--- src/rtl/rr_pkg.sv ---
// Shared definitions for the round-robin request collector: error bit positions,
// per-slot status struct and index-width helper.
package rr_pkg;

    localparam int unsigned ERR_DROP      = 0;
    localparam int unsigned ERR_BAD_GRANT = 1;

    typedef struct packed {
        logic full;
        logic req;
        logic starve;
    } slot_status_t;

    // Index width for n clients; never narrower than one bit.
    function automatic int unsigned idx_w(input int unsigned n);
        return (n > 1) ? $clog2(n) : 1;
    endfunction

endpackage

--- src/rtl/rr_req_slot.sv ---
// One client slot: saturating outstanding-request counter, wait counter and
// full/starve status.
module rr_req_slot
    import rr_pkg::*;
#(
    parameter int unsigned CNT_W    = 4,
    parameter int unsigned WAIT_W   = 16,
    parameter int unsigned MAX_WAIT = 64
) (
    input  logic              clk_i,
    input  logic              rst_n_i,
    input  logic              req_i,
    input  logic              grant_i,   // qualified grant event: only high when count != 0
    output slot_status_t      status_o,
    output logic [WAIT_W-1:0] wait_o,
    output logic              drop_o
);

    logic [CNT_W-1:0]  cnt_q, cnt_d;
    logic [WAIT_W-1:0] wait_q, wait_d;
    logic              full;
    logic              pending;

    always_comb begin
        full    = (cnt_q == {CNT_W{1'b1}});
        pending = (cnt_q != '0);
        cnt_d   = cnt_q;
        drop_o  = 1'b0;
        wait_d  = wait_q;

        // Request and grant together cancel, which also admits a request at full.
        if (req_i && !grant_i) begin
            if (full) begin
                drop_o = 1'b1;
            end else begin
                cnt_d = cnt_q + 1'b1;
            end
        end else if (!req_i && grant_i) begin
            cnt_d = cnt_q - 1'b1;
        end

        if (!pending || grant_i) begin
            wait_d = '0;
        end else if (wait_q != {WAIT_W{1'b1}}) begin
            wait_d = wait_q + 1'b1;
        end
    end

    always_ff @(posedge clk_i or negedge rst_n_i) begin
        if (!rst_n_i) begin
            cnt_q  <= '0;
            wait_q <= '0;
        end else begin
            cnt_q  <= cnt_d;
            wait_q <= wait_d;
        end
    end

    assign status_o.full   = full;
    assign status_o.req    = pending;
    assign status_o.starve = (wait_q >= WAIT_W'(MAX_WAIT));
    assign wait_o          = wait_q;

endmodule

--- src/rtl/rr_req_collector.sv ---
// Request-side front end for rr_top: per-client request counters, grant decode,
// acknowledge generation and starvation/high-water monitoring.
module rr_req_collector
    import rr_pkg::*;
#(
    parameter int unsigned REQCNT   = 16,
    parameter int unsigned CNT_W    = 4,
    parameter int unsigned WAIT_W   = 16,
    parameter int unsigned MAX_WAIT = 64
) (
    input  logic                       clk_i,
    input  logic                       rst_n_i,
    input  logic [REQCNT-1:0]          cli_req_i,
    output logic [REQCNT-1:0]          cli_full_o,
    output logic [REQCNT-1:0]          arb_req_o,
    output logic                       arb_req_val_o,
    input  logic [idx_w(REQCNT)-1:0]   arb_num_i,
    input  logic                       arb_num_val_i,
    output logic [REQCNT-1:0]          cli_ack_o,
    output logic [REQCNT-1:0]          starve_o,
    output logic [WAIT_W-1:0]          max_wait_o,
    output logic [1:0]                 err_o
);

    localparam int unsigned IDX_W = idx_w(REQCNT);

    slot_status_t      status   [REQCNT];
    logic [WAIT_W-1:0] wait_cnt [REQCNT];
    logic [REQCNT-1:0] grant_ev;
    logic [REQCNT-1:0] drop;

    logic [REQCNT-1:0] ack_q;
    logic [WAIT_W-1:0] max_wait_q, max_wait_d;
    logic [1:0]        err_q, err_d;
    logic              bad_grant;

    for (genvar i = 0; i < REQCNT; i++) begin : g_slot
        rr_req_slot #(
            .CNT_W    (CNT_W),
            .WAIT_W   (WAIT_W),
            .MAX_WAIT (MAX_WAIT)
        ) u_slot (
            .clk_i    (clk_i),
            .rst_n_i  (rst_n_i),
            .req_i    (cli_req_i[i]),
            .grant_i  (grant_ev[i]),
            .status_o (status[i]),
            .wait_o   (wait_cnt[i]),
            .drop_o   (drop[i])
        );
    end

    // An out-of-range index matches no slot, so it falls into the bad-grant case.
    always_comb begin
        for (int i = 0; i < REQCNT; i++) begin
            arb_req_o[i]  = status[i].req;
            cli_full_o[i] = status[i].full;
            starve_o[i]   = status[i].starve;
            grant_ev[i]   = arb_num_val_i && (arb_num_i == IDX_W'(i)) && status[i].req;
        end
    end

    assign arb_req_val_o = |arb_req_o;
    assign bad_grant     = arb_num_val_i && !(|grant_ev);

    always_comb begin
        err_d                = err_q;
        err_d[ERR_DROP]      = err_q[ERR_DROP] | (|drop);
        err_d[ERR_BAD_GRANT] = err_q[ERR_BAD_GRANT] | bad_grant;

        max_wait_d = max_wait_q;
        for (int i = 0; i < REQCNT; i++) begin
            if (wait_cnt[i] > max_wait_d) begin
                max_wait_d = wait_cnt[i];
            end
        end
    end

    always_ff @(posedge clk_i or negedge rst_n_i) begin
        if (!rst_n_i) begin
            ack_q      <= '0;
            max_wait_q <= '0;
            err_q      <= '0;
        end else begin
            ack_q      <= grant_ev;
            max_wait_q <= max_wait_d;
            err_q      <= err_d;
        end
    end

    assign cli_ack_o  = ack_q;
    assign max_wait_o = max_wait_q;
    assign err_o      = err_q;

endmodule
--- config.mk ---
export PLATFORM = asap7
export DESIGN_NAME = rr_req_collector
export DESIGN_NICKNAME = d
export VERILOG_FILES = /design/src/rtl/rr_pkg.sv /design/src/rtl/rr_req_slot.sv /design/src/rtl/rr_req_collector.sv
export SDC_FILE = /design/constraint.sdc
export NUM_CORES = 2
export LEC_CHECK = 0
export ABC_CLOCK_PERIOD_IN_PS = 4260
export BUFFER_PORTS_ARGS = -buffer_cell BUFx2_ASAP7_75t_R
export CORE_MARGIN = 1
export CORE_UTILIZATION = 64
export CORNER = TC
export DETAILED_ROUTE_END_ITERATION = 6
export GPL_ROUTABILITY_DRIVEN = 0
export PLACE_DENSITY = 0.94
export REMOVE_ABC_BUFFERS = 1
export SYNTH_ARGS = -nofsm -noshare
export SYNTH_HDL_FRONTEND = slang
export SYNTH_SLANG_ARGS = --single-unit
--- constraint.sdc ---
# times in ps, capacitances in fF
create_clock -name clk_i -period 4260 [get_ports clk_i]
set_input_delay 1278 -clock clk_i [delete_from_list [all_inputs] [get_ports clk_i]]
set_output_delay 1278 -clock clk_i [all_outputs]
set_load 1 [all_outputs]
--- asap7_excerpts/config.mk ---
# Excerpt of asap7/config.mk
# A value set with ?= is a default, which the design's own settings replace.
export DONT_USE_CELLS          = *x1p*_ASAP7* *xp*_ASAP7*
export DONT_USE_CELLS          += SDF* ICG*
export IO_PLACER_H             ?= M4
export IO_PLACER_V             ?= M5
export PLACE_DENSITY ?= 0.60
export MIN_ROUTING_LAYER       ?= M2
export MIN_CLK_ROUTING_LAYER   ?= M4
export MAX_ROUTING_LAYER       ?= M7
--- asap7_excerpts/tech.lef ---
# Excerpt of asap7/lef/asap7_tech_1x_201209.lef
LAYER M2
  TYPE ROUTING ;
  DIRECTION HORIZONTAL ;
  WIDTH 0.018 ;
  PITCH 0.045 0.036 ;
END M2
LAYER M3
  TYPE ROUTING ;
  DIRECTION VERTICAL ;
  PITCH 0.036 ;
  WIDTH 0.018 ;
END M3
LAYER M4
  TYPE ROUTING ;
  DIRECTION HORIZONTAL ;
  PITCH 0.048 ;
  WIDTH 0.024 ;
END M4
LAYER M5
  TYPE ROUTING ;
  DIRECTION VERTICAL ;
  PITCH 0.048 ;
  WIDTH 0.024 ;
END M5
LAYER M6
  TYPE ROUTING ;
  DIRECTION HORIZONTAL ;
  PITCH 0.064 ;
  WIDTH 0.032 ;
END M6
LAYER M7
  TYPE ROUTING ;
  DIRECTION VERTICAL ;
  PITCH 0.064 ;
  WIDTH 0.032 ;
  TYPE ROUTING ;
  DIRECTION VERTICAL ;
END M7
# Excerpt of asap7/lef/asap7sc7p5t_28_R_1x_220121a.lef
SITE asap7sc7p5t
  CLASS CORE ;
  SIZE 0.054 BY 0.270 ;
END asap7sc7p5t
--- asap7_excerpts/setRC.tcl ---
# Excerpt of asap7/setRC.tcl
# kohm/um and fF/um, for estimates until the routed wires are extracted.
set_layer_rc -layer M2 -resistance 4.62311E-02 -capacitance 1.84542E-01
set_layer_rc -layer M3 -resistance 3.63251E-02 -capacitance 1.53955E-01
set_layer_rc -layer M4 -resistance 2.03083E-02 -capacitance 1.89434E-01
set_layer_rc -layer M5 -resistance 1.93005E-02 -capacitance 1.71593E-01
set_layer_rc -layer M6 -resistance 1.18619E-02 -capacitance 1.76146E-01
set_layer_rc -layer M7 -resistance 1.25311E-02 -capacitance 1.47030E-01
set_wire_rc -signal -resistance 3.23151E-02 -capacitance 1.73323E-01
set_wire_rc -clock -resistance 5.13971E-02 -capacitance 1.44549E-01
--- asap7_excerpts/cells.lib ---
/* Parts of the Liberty data used for synthesis and timing (excerpt, values as in the source). It
   holds, for a selection of cell families, the type with the most instances after synthesis. It
   also covers part of the worst setup path after synthesis. Delay tables are given for some arcs of
   that path, cut to the rows and columns near its slews and loads. Of an arc's conditions, only
   those that set its delay on the path are kept. Units and nominal conditions, the same in each
   file, are given once. Everything else is left out. */
/* asap7/lib/NLDM/asap7sc7p5t_INVBUF_RVT_TT_nldm_220122.lib.gz */
library (asap7sc7p5t_INVBUF_RVT_TT_nldm_211120) {
  delay_model : table_lookup;
  capacitive_load_unit (1,ff);
  leakage_power_unit : "1pW";
  time_unit : "1ps";
  voltage_unit : "1V";
  nom_temperature : 25;
  nom_voltage : 0.7;
  operating_conditions (PVT_0P7V_25C) {
    process : 1;
    temperature : 25;
    voltage : 0.7;
  }
  lu_table_template (delay_template_7x7_x1) {
    variable_1 : input_net_transition;
    variable_2 : total_output_net_capacitance;
  }
  cell (BUFx4f_ASAP7_75t_R) {
    area : 0.11664;
    pin (Y) {
      direction : output;
      function : "A";
      max_capacitance : 184.32;
      timing () {
        related_pin : "A";
        timing_sense : positive_unate;
        timing_type : combinational;
        cell_rise (delay_template_7x7_x1) {
          index_1 ("20, 40, 80");
          index_2 ("5.76, 11.52");
          values ( \
            "24.7324, 30.7449", \
            "29.9432, 36.0322", \
            "37.0291, 43.1207" \
          );
        }
      }
    }
    pin (A) {
      direction : input;
      capacitance : 1.00419;
    }
  }
  cell (INVx1_ASAP7_75t_R) {
    area : 0.04374;
    leakage_power () {
      value : 51.1588;
    }
    pin (Y) {
      direction : output;
      function : "!A";
      max_capacitance : 46.08;
    }
    pin (A) {
      direction : input;
      capacitance : 0.619928;
    }
  }
}
/* asap7/lib/NLDM/asap7sc7p5t_OA_RVT_TT_nldm_211120.lib.gz */
library (asap7sc7p5t_OA_RVT_TT_nldm_211120) {
  lu_table_template (delay_template_7x7_x1) {
    variable_1 : input_net_transition;
    variable_2 : total_output_net_capacitance;
  }
  cell (OA211x2_ASAP7_75t_R) {
    area : 0.11664;
    pin (Y) {
      direction : output;
      function : "(A1 * B * C) + (A2 * B * C)";
      max_capacitance : 92.16;
      timing () {
        related_pin : "C";
        timing_sense : positive_unate;
        timing_type : combinational;
        when : "(A1 * A2 * B)";
        cell_fall (delay_template_7x7_x1) {
          index_1 ("5, 10, 20, 40");
          index_2 ("1.44, 2.88");
          values ( \
            "37.0058, 41.0607", \
            "38.6479, 42.7264", \
            "42.104, 46.1781", \
            "49.774, 53.8421" \
          );
        }
      }
    }
    pin (A1) {
      direction : input;
      capacitance : 0.488092;
    }
    pin (A2) {
      direction : input;
      capacitance : 0.516908;
    }
    pin (B) {
      direction : input;
      capacitance : 0.393812;
    }
    pin (C) {
      direction : input;
      capacitance : 0.404454;
    }
  }
}
/* asap7/lib/NLDM/asap7sc7p5t_SEQ_RVT_TT_nldm_220123.lib */
library (asap7sc7p5t_SEQ_RVT_TT_nldm_220123) {
  lu_table_template (delay_template_7x7) {
    variable_1 : input_net_transition;
    variable_2 : total_output_net_capacitance;
  }
  cell (DFFASRHQNx1_ASAP7_75t_R) {
    area : 0.37908;
    leakage_power () {
      value : 288.555;
    }
    pin (QN) {
      direction : output;
      function : "IQN";
      max_capacitance : 46.08;
      timing () {
        related_pin : "CLK";
        timing_sense : non_unate;
        timing_type : rising_edge;
        cell_fall (delay_template_7x7) {
          index_1 ("5, 10");
          index_2 ("0.72, 1.44");
          values ( \
            "52.3163, 58.133", \
            "54.0278, 59.8579" \
          );
        }
      }
    }
    pin (CLK) {
      direction : input;
      capacitance : 0.462899;
    }
    pin (D) {
      direction : input;
      capacitance : 0.561679;
    }
    pin (RESETN) {
      direction : input;
      capacitance : 0.73979;
    }
    pin (SETN) {
      direction : input;
      capacitance : 1.07945;
    }
    ff (IQN,IQNN) {
      clear : "!SETN";
      clocked_on : "CLK";
      next_state : "!D";
      preset : "!RESETN";
    }
  }
}
/* asap7/lib/NLDM/asap7sc7p5t_SIMPLE_RVT_TT_nldm_211120.lib.gz */
library (asap7sc7p5t_SIMPLE_RVT_TT_nldm_211120) {
  lu_table_template (delay_template_7x7_x1) {
    variable_1 : input_net_transition;
    variable_2 : total_output_net_capacitance;
  }
  cell (AND4x1_ASAP7_75t_R) {
    area : 0.10206;
    pin (Y) {
      direction : output;
      function : "(A * B * C * D)";
      max_capacitance : 46.08;
      timing () {
        related_pin : "B";
        timing_sense : positive_unate;
        timing_type : combinational;
        cell_rise (delay_template_7x7_x1) {
          index_1 ("5, 10");
          index_2 ("0.72, 1.44, 2.88");
          values ( \
            "27.9987, 32.177, 39.1535", \
            "29.0644, 33.2194, 40.2012" \
          );
        }
      }
    }
    pin (A) {
      direction : input;
      capacitance : 0.59462;
    }
    pin (B) {
      direction : input;
      capacitance : 0.552521;
    }
    pin (C) {
      direction : input;
      capacitance : 0.549304;
    }
    pin (D) {
      direction : input;
      capacitance : 0.567779;
    }
  }
  cell (NAND2x1_ASAP7_75t_R) {
    area : 0.08748;
    leakage_power () {
      value : 91.2355;
    }
    pin (Y) {
      direction : output;
      function : "(!A) + (!B)";
      max_capacitance : 46.08;
    }
    pin (A) {
      direction : input;
      capacitance : 0.990183;
    }
    pin (B) {
      direction : input;
      capacitance : 0.990331;
    }
  }
  cell (OR3x1_ASAP7_75t_R) {
    area : 0.08748;
    pin (Y) {
      direction : output;
      function : "(A) + (B) + (C)";
      max_capacitance : 46.08;
      timing () {
        related_pin : "C";
        timing_sense : positive_unate;
        timing_type : combinational;
        cell_fall (delay_template_7x7_x1) {
          index_1 ("20, 40");
          index_2 ("1.44, 2.88, 5.76");
          values ( \
            "34.7543, 40.6799, 50.9759", \
            "38.4776, 44.4442, 54.7112" \
          );
        }
      }
    }
    pin (A) {
      direction : input;
      capacitance : 0.591509;
    }
    pin (B) {
      direction : input;
      capacitance : 0.553062;
    }
    pin (C) {
      direction : input;
      capacitance : 0.553348;
    }
  }
  cell (XOR2x2_ASAP7_75t_R) {
    area : 0.16038;
    pin (Y) {
      direction : output;
      function : "(A * !B) + (!A * B)";
      max_capacitance : 92.16;
      timing () {
        related_pin : "B";
        timing_sense : positive_unate;
        timing_type : combinational;
        when : "!A";
        cell_fall (delay_template_7x7_x1) {
          index_1 ("10, 20");
          index_2 ("1.44, 2.88");
          values ( \
            "27.651, 31.2675", \
            "30.3008, 33.9203" \
          );
        }
      }
    }
    pin (A) {
      direction : input;
      capacitance : 0.920837;
    }
    pin (B) {
      direction : input;
      capacitance : 0.972031;
    }
  }
}
# Use of the excerpt's cells after synthesis
# synth_cells_by_type
lib_cell	count	area_um2
INVx1	492	21.520
NAND2x1	388	33.942
DFFASRHQNx1	354	134.194
OR3x1	295	25.807
OA211x2	170	19.829
AND4x1	143	14.595
BUFx4f	77	8.981
XOR2x2	33	5.293
types not in the excerpt (50)	2762	314.753
total	4714	578.913

# Slew, load and delay along the worst setup path after synthesis
# OpenSTA, ideal clock, no wires.
# synth_launch
path_type	reg2reg
launch_clk_at_ps	0.0
# synth_path_arcs
lib_cell	arc	edge_in_out	input_slew_ps	load_fF	cell_delay_ps	t_out_ps
DFFASRHQNx1	CLK->QN	rise->fall	0.0	1.00	52.9	52.9
BUFx4f	A->Y	fall->fall	23.8	7.71	28.9	81.8
XOR2x2	B->Y	fall->fall	17.7	1.41	29.6	111.4
OR4x1	C->Y	fall->fall	12.3	2.55	46.7	158.1
OR2x2	A->Y	fall->fall	26.5	0.40	26.3	184.4
OA211x2	C->Y	fall->fall	8.0	1.82	39.1	223.4
AOI211x1	C->Y	fall->rise	16.9	2.55	26.3	249.7
BUFx4f	A->Y	rise->rise	42.3	6.54	31.2	280.9
OR3x1	C->Y	rise->rise	19.2	0.55	18.2	299.0
AND4x1	B->Y	rise->rise	9.2	0.57	28.0	327.1
AND4x2	D->Y	rise->rise	13.3	2.36	40.4	367.4
AND5x2	B->Y	rise->rise	21.1	4.28	45.4	412.8
[82 not listed]	-	-	-	-	-	-
OR4x1	B->Y	fall->fall	12.7	2.34	44.1	3215.6
OR4x1	C->Y	fall->fall	25.1	3.33	52.4	3268.0
AO21x2	B->Y	fall->fall	31.7	6.10	41.9	3309.9
BUFx4f	A->Y	fall->fall	26.9	5.52	27.9	3337.8
AND3x1	C->Y	fall->fall	14.3	1.70	22.1	3359.9
AOI21x1	B->Y	fall->rise	14.6	2.94	22.1	3382.0
XNOR2x2	B->Y	rise->fall	33.4	0.55	38.6	3420.6
OR4x1	C->Y	fall->fall	9.5	1.79	42.6	3463.2
OR3x1	C->Y	fall->fall	21.5	3.38	42.7	3505.9
BUFx4f	A->Y	fall->fall	29.4	4.58	27.7	3533.6
OA211x2	C->Y	fall->fall	12.9	0.88	38.1	3571.7
AOI211x1	B->Y	fall->rise	13.7	0.56	14.2	3585.8
# synth_capture
arrival_time_ps	3585.8
required_time_ps	4231.5
path_slack_ps	645.7

==> impl_metrics.py <==
metrics = {
    "min_path": {
        "hold-path-endpoint": "err_o[1]",
        "min_path_cells": 2,
        "worst_hold_startpoint": "err_o[1]",
        "hp-class": "flop to flop",
    },
    "timing": {
        "hold_viol_final": 0,
        "worst-slew-pin-transition_ps": 315,
        "finalMaxSlewViolations": 0,
        "setup_viol": 0,
        "fin_skew_ps": 10.6,
        "hold-worst-slack_ps": 69.6,
        "finalCriticalPeriod_ps": 4202,
        "tns_ps": 0,
        "max-slew-margin-rel_pct": 1.42,
        "maxClockFrequency_ghz": 0.238,
        "final.period_utilization_pct": 98.6,
    },
    "clock_tree": {
        "tritoncts_num_sinks": 354,
        "htree_levels": 1,
        "clkLatencyLatePin_ps": 98,
        "clkSlewWorstSetupHoldPaths_ps": 18,
        "cts_root_buffer_type": "BUFx8",
        "cts_tree": "built",
        "cts-buffers-inserted": 21,
        "clock_tree.buffer_depth": 3,
    },
    "place": {
        "place.port_buffers": 105,
        "post-place-cells": 5123,
        "detailedPlacementHpwl_um": 10300,
    },
    "flow_run": {
        "cap_violations": 0,
    },
    "cells_and_area": {
        "layout.core_utilization_pct": 65.7,
        "fillcell_total": 3932,
        "multi_input_gate_area_in_the_final_layout_um2": 389,
        "layoutNonFillerInstCount": 5188,
        "num_antenna_cells": 0,
        "num-nets-final": 4952,
        "area.sequential_um2": 134,
        "share_of_layout_cells_above_drive_strength_1_pct": 30.5,
        "area_growth_pct": 2.07,
    },
    "drt": {
        "avgRoutedWirePerCell_um": 2.61,
        "drt_iter0_markers": 1527,
        "via_total_after_detailed_routing": 46900,
        "route.final.wire_length_um": 13500,
        "m4_length_um": 2210,
        "route.layer.m2.wl_um": 4100,
        "route.detailed.drc": 0,
        "routed_wl_m3_um": 6940,
        "routed_via_density": 9.04,
        "drt.antenna.violating_nets": 0,
        "first_pass_iters": 6,
    },
    "global_routing": {
        "first_global_vias": 40400,
        "groute.usage.overall_pct": 15.0,
        "grt_max_degree": 95,
        "grt_first_pass_wirelength_um": 20700,
        "overflow": 0,
    },
    "critical_path": {
        "rr_endpoint": "max_wait_o[8]",
        "largest_fanout_on_the_critical_path": 33,
        "setup.worst_path.class": "flop to flop",
        "reg2reg_depth": 96,
        "r2r_start": "g_slot[0].u_slot.wait_o[12]",
        "worst-endpoint-arrival_ps": 4272,
        "start_kind": "flop",
        "cell_repeated_most_along_the_worst_path": "OR4x1",
        "critPathTopFamily": "simple AND/OR/NAND/NOR gates",
        "critical-path-max-stage-delay_ps": 87,
        "critical_path.endpoint_type": "flop",
        "path_buf_inv": 11,
        "crit_slowest_cell": "DFFASRHQNx1",
        "timing.critical_path.from": "g_slot[0].u_slot.wait_o[12]",
        "reg2reg_setup_slack_ps": 58,
        "worstPathRequired_ps": 4330,
    },
    "synth": {
        "synth.avg_cell_area_um2": 0.123,
        "postSynthCellCount": 4714,
        "synth_sequential_area_ratio_pct": 23.2,
        "synthesis.yosys.warnings": 1,
        "postSynth.topFlopCell": "DFFASRHQNx1",
        "synth.lib_cells_used.distinct": 58,
        "yosys.area.top_type_share_pct": 23.2,
        "post-synth-top-count-cell": "INVx1",
        "synthArstFlopShare_pct": 100,
        "ys_ff_latch": 354,
        "post_synthesis_cell_area_um2": 579,
        "netlist_top_cells_count": "492 x INVx1, 388 x NAND2x1, 354 x DFFASRHQNx1, 310 x AO21x1, 295 x OR3x1",
        "yosys-top-cells-area": "DFFASRHQNx1 23%, NAND2x1 5.9%, XNOR2x2 5.8%",
        "synth.largest_area_cell": "DFFASRHQNx1",
    },
    "floorplanning": {
        "floorplan.io_pins": 106,
        "chipHeight_um": 32.1,
        "initial_core_utilization_pct": 64.3,
        "design.core.area_um2": 900,
        "die-area_um2": 1030,
        "die_x_um": 32.1,
        "placement_rows": 111,
    },
    "power": {
        "power.combinational.fraction_pct": 63.7,
        "net-switching-power_w": 0.000289,
        "sw_frac_of_total_pct": 44.4,
        "maximum_vdd_drop_mv": 0.491,
        "cell_internal_pwr_w": 0.000361,
        "power_frac_clock_pct": 11.2,
        "cellPowerDensity_nw_per_um2": 1100,
        "cellLeakagePower_nw": 496,
        "seq_power_share_pct": 25.1,
    },
    "run_status": {
        "outcome": "completed",
    },
}
==> what timing repair did <==
action | 4_1_cts | 5_1_grt
setup buffers | 5 | 21
hold buffers | 0 | 0
pin swaps | 3 | 5
cloned | 2 | 1
resized for setup | 6 | 13
setup endpoints to repair | 15 | 15
==> metrics by stage <==
stage / area (µm²) / worst slack, ps / power, W
final: 591 / 57.5 / 0.000651
after detailed placement: 578 / -142 / 0.000570
after floorplan: 559 / -615 / 0.000513
after global placement: 578 / -79.9 / 0.000562
after global routing: 591 / -2.87 / 0.000669
after CTS: 588 / 7.49 / 0.000643
==> flip-flops by register name (all words and copies together), names as in the netlist <==
signal / flops
g_slot.u_slot.wait_o: 256
max_wait_o: 16
err_o: 2
g_slot.u_slot.cnt_q: 64
cli_ack_o: 16
==> power groups by stage <==
stage                     sequential, W   clock, W  combinational, W
after global placement         0.000162          0          0.000400
after global routing           0.000165  0.0000763          0.000427
after CTS                      0.000162  0.0000731          0.000408
final                          0.000163  0.0000731          0.000415
after detailed placement       0.000163          0          0.000407
after floorplan                0.000153          0          0.000360
==> worst max path at each step <==
stage                     slack [ps]  cells past startpoint        endpoint
after floorplan                 -615                     85  max_wait_o[11]
after global placement           -80                     91   max_wait_o[5]
after detailed placement        -142                     91   max_wait_o[5]
after CTS                          7                     92   max_wait_o[0]
after global routing              -3                     97   max_wait_o[8]
final                             58                     96   max_wait_o[8]
==> worst reg2reg max path, delay by kind of cell, from the launching register on <==
family	cells	stage delay (ps)
flops	1	87
simple gates	41	1839
buf+inv	11	440
compound gates	36	1504
fa+ha+maj	2	71
xor+xnor	6	235
==> cells in the final DEF, fill, tap and decap left out, types with 18 or more instances in the layout <==
cell / instances
OR5x1: 30
OA211x2: 170
FAx1: 32
AND5x1: 23
AOI22x1: 26
AO21x1: 308
AOI21x1: 103
DFFASRHQNx1: 354
BUFx2: 105
NAND3x1: 31
NOR3x1: 32
AO32x1: 36
OR2x2: 129
AO211x2: 38
OA21x2: 282
OAI21x1: 111
OR3x1: 291
OA22x2: 25
MAJx2: 55
AO221x1: 64
AOI211x1: 54
AND2x2: 267
OR4x1: 106
BUFx16f: 18
NAND2x1: 383
AOI221x1: 43
TIEHIx1: 354
AO22x1: 39
INVx1: 492
XOR2x2: 33
OAI22x1: 23
XNOR2x2: 208
BUFx3: 54
AND4x1: 143
AND3x1: 197
NOR2x1: 137
==> final cells by class <==
| type | instances | area share [%] |
|---|---|---|
| Clock buffer | 24 | 1.14 |
| Clock inverter | 12 | 0.323 |
| Inverter | 492 | 3.64 |
| Multi-Input combinational cell | 3504 | 65.8 |
| Sequential cell | 354 | 22.7 |
| Tap cell | 278 | 1.37 |
| Tie cell | 354 | 2.62 |
| Timing Repair Buffer | 170 | 2.38 |
==> cell families (layout without fill, tap and decap cells) <==
group | count (synthesis) | in the layout | share of synthesized area, %
compound gates | 1367 | 1369 | 28.6
xor+xnor | 243 | 243 | 6.74
fa+ha+maj | 87 | 87 | 2.37
buf+inv | 858 | 698 | 9.88
flops | 354 | 354 | 23.2
other cells | 1 | 354 | 0.00756
simple gates | 1804 | 1805 | 29.2
==> metal layers <==
layer | share of wire [%] | GRT usage, %
M2 | 30 | 34.9
M3 | 51 | 32.3
M4 | 16 | 3.46
M5 | 2.0 | 1.93
M6 | 0.16 | 0
M7 | 0 | 0
Note: power is estimated with default switching activity, not from simulation.
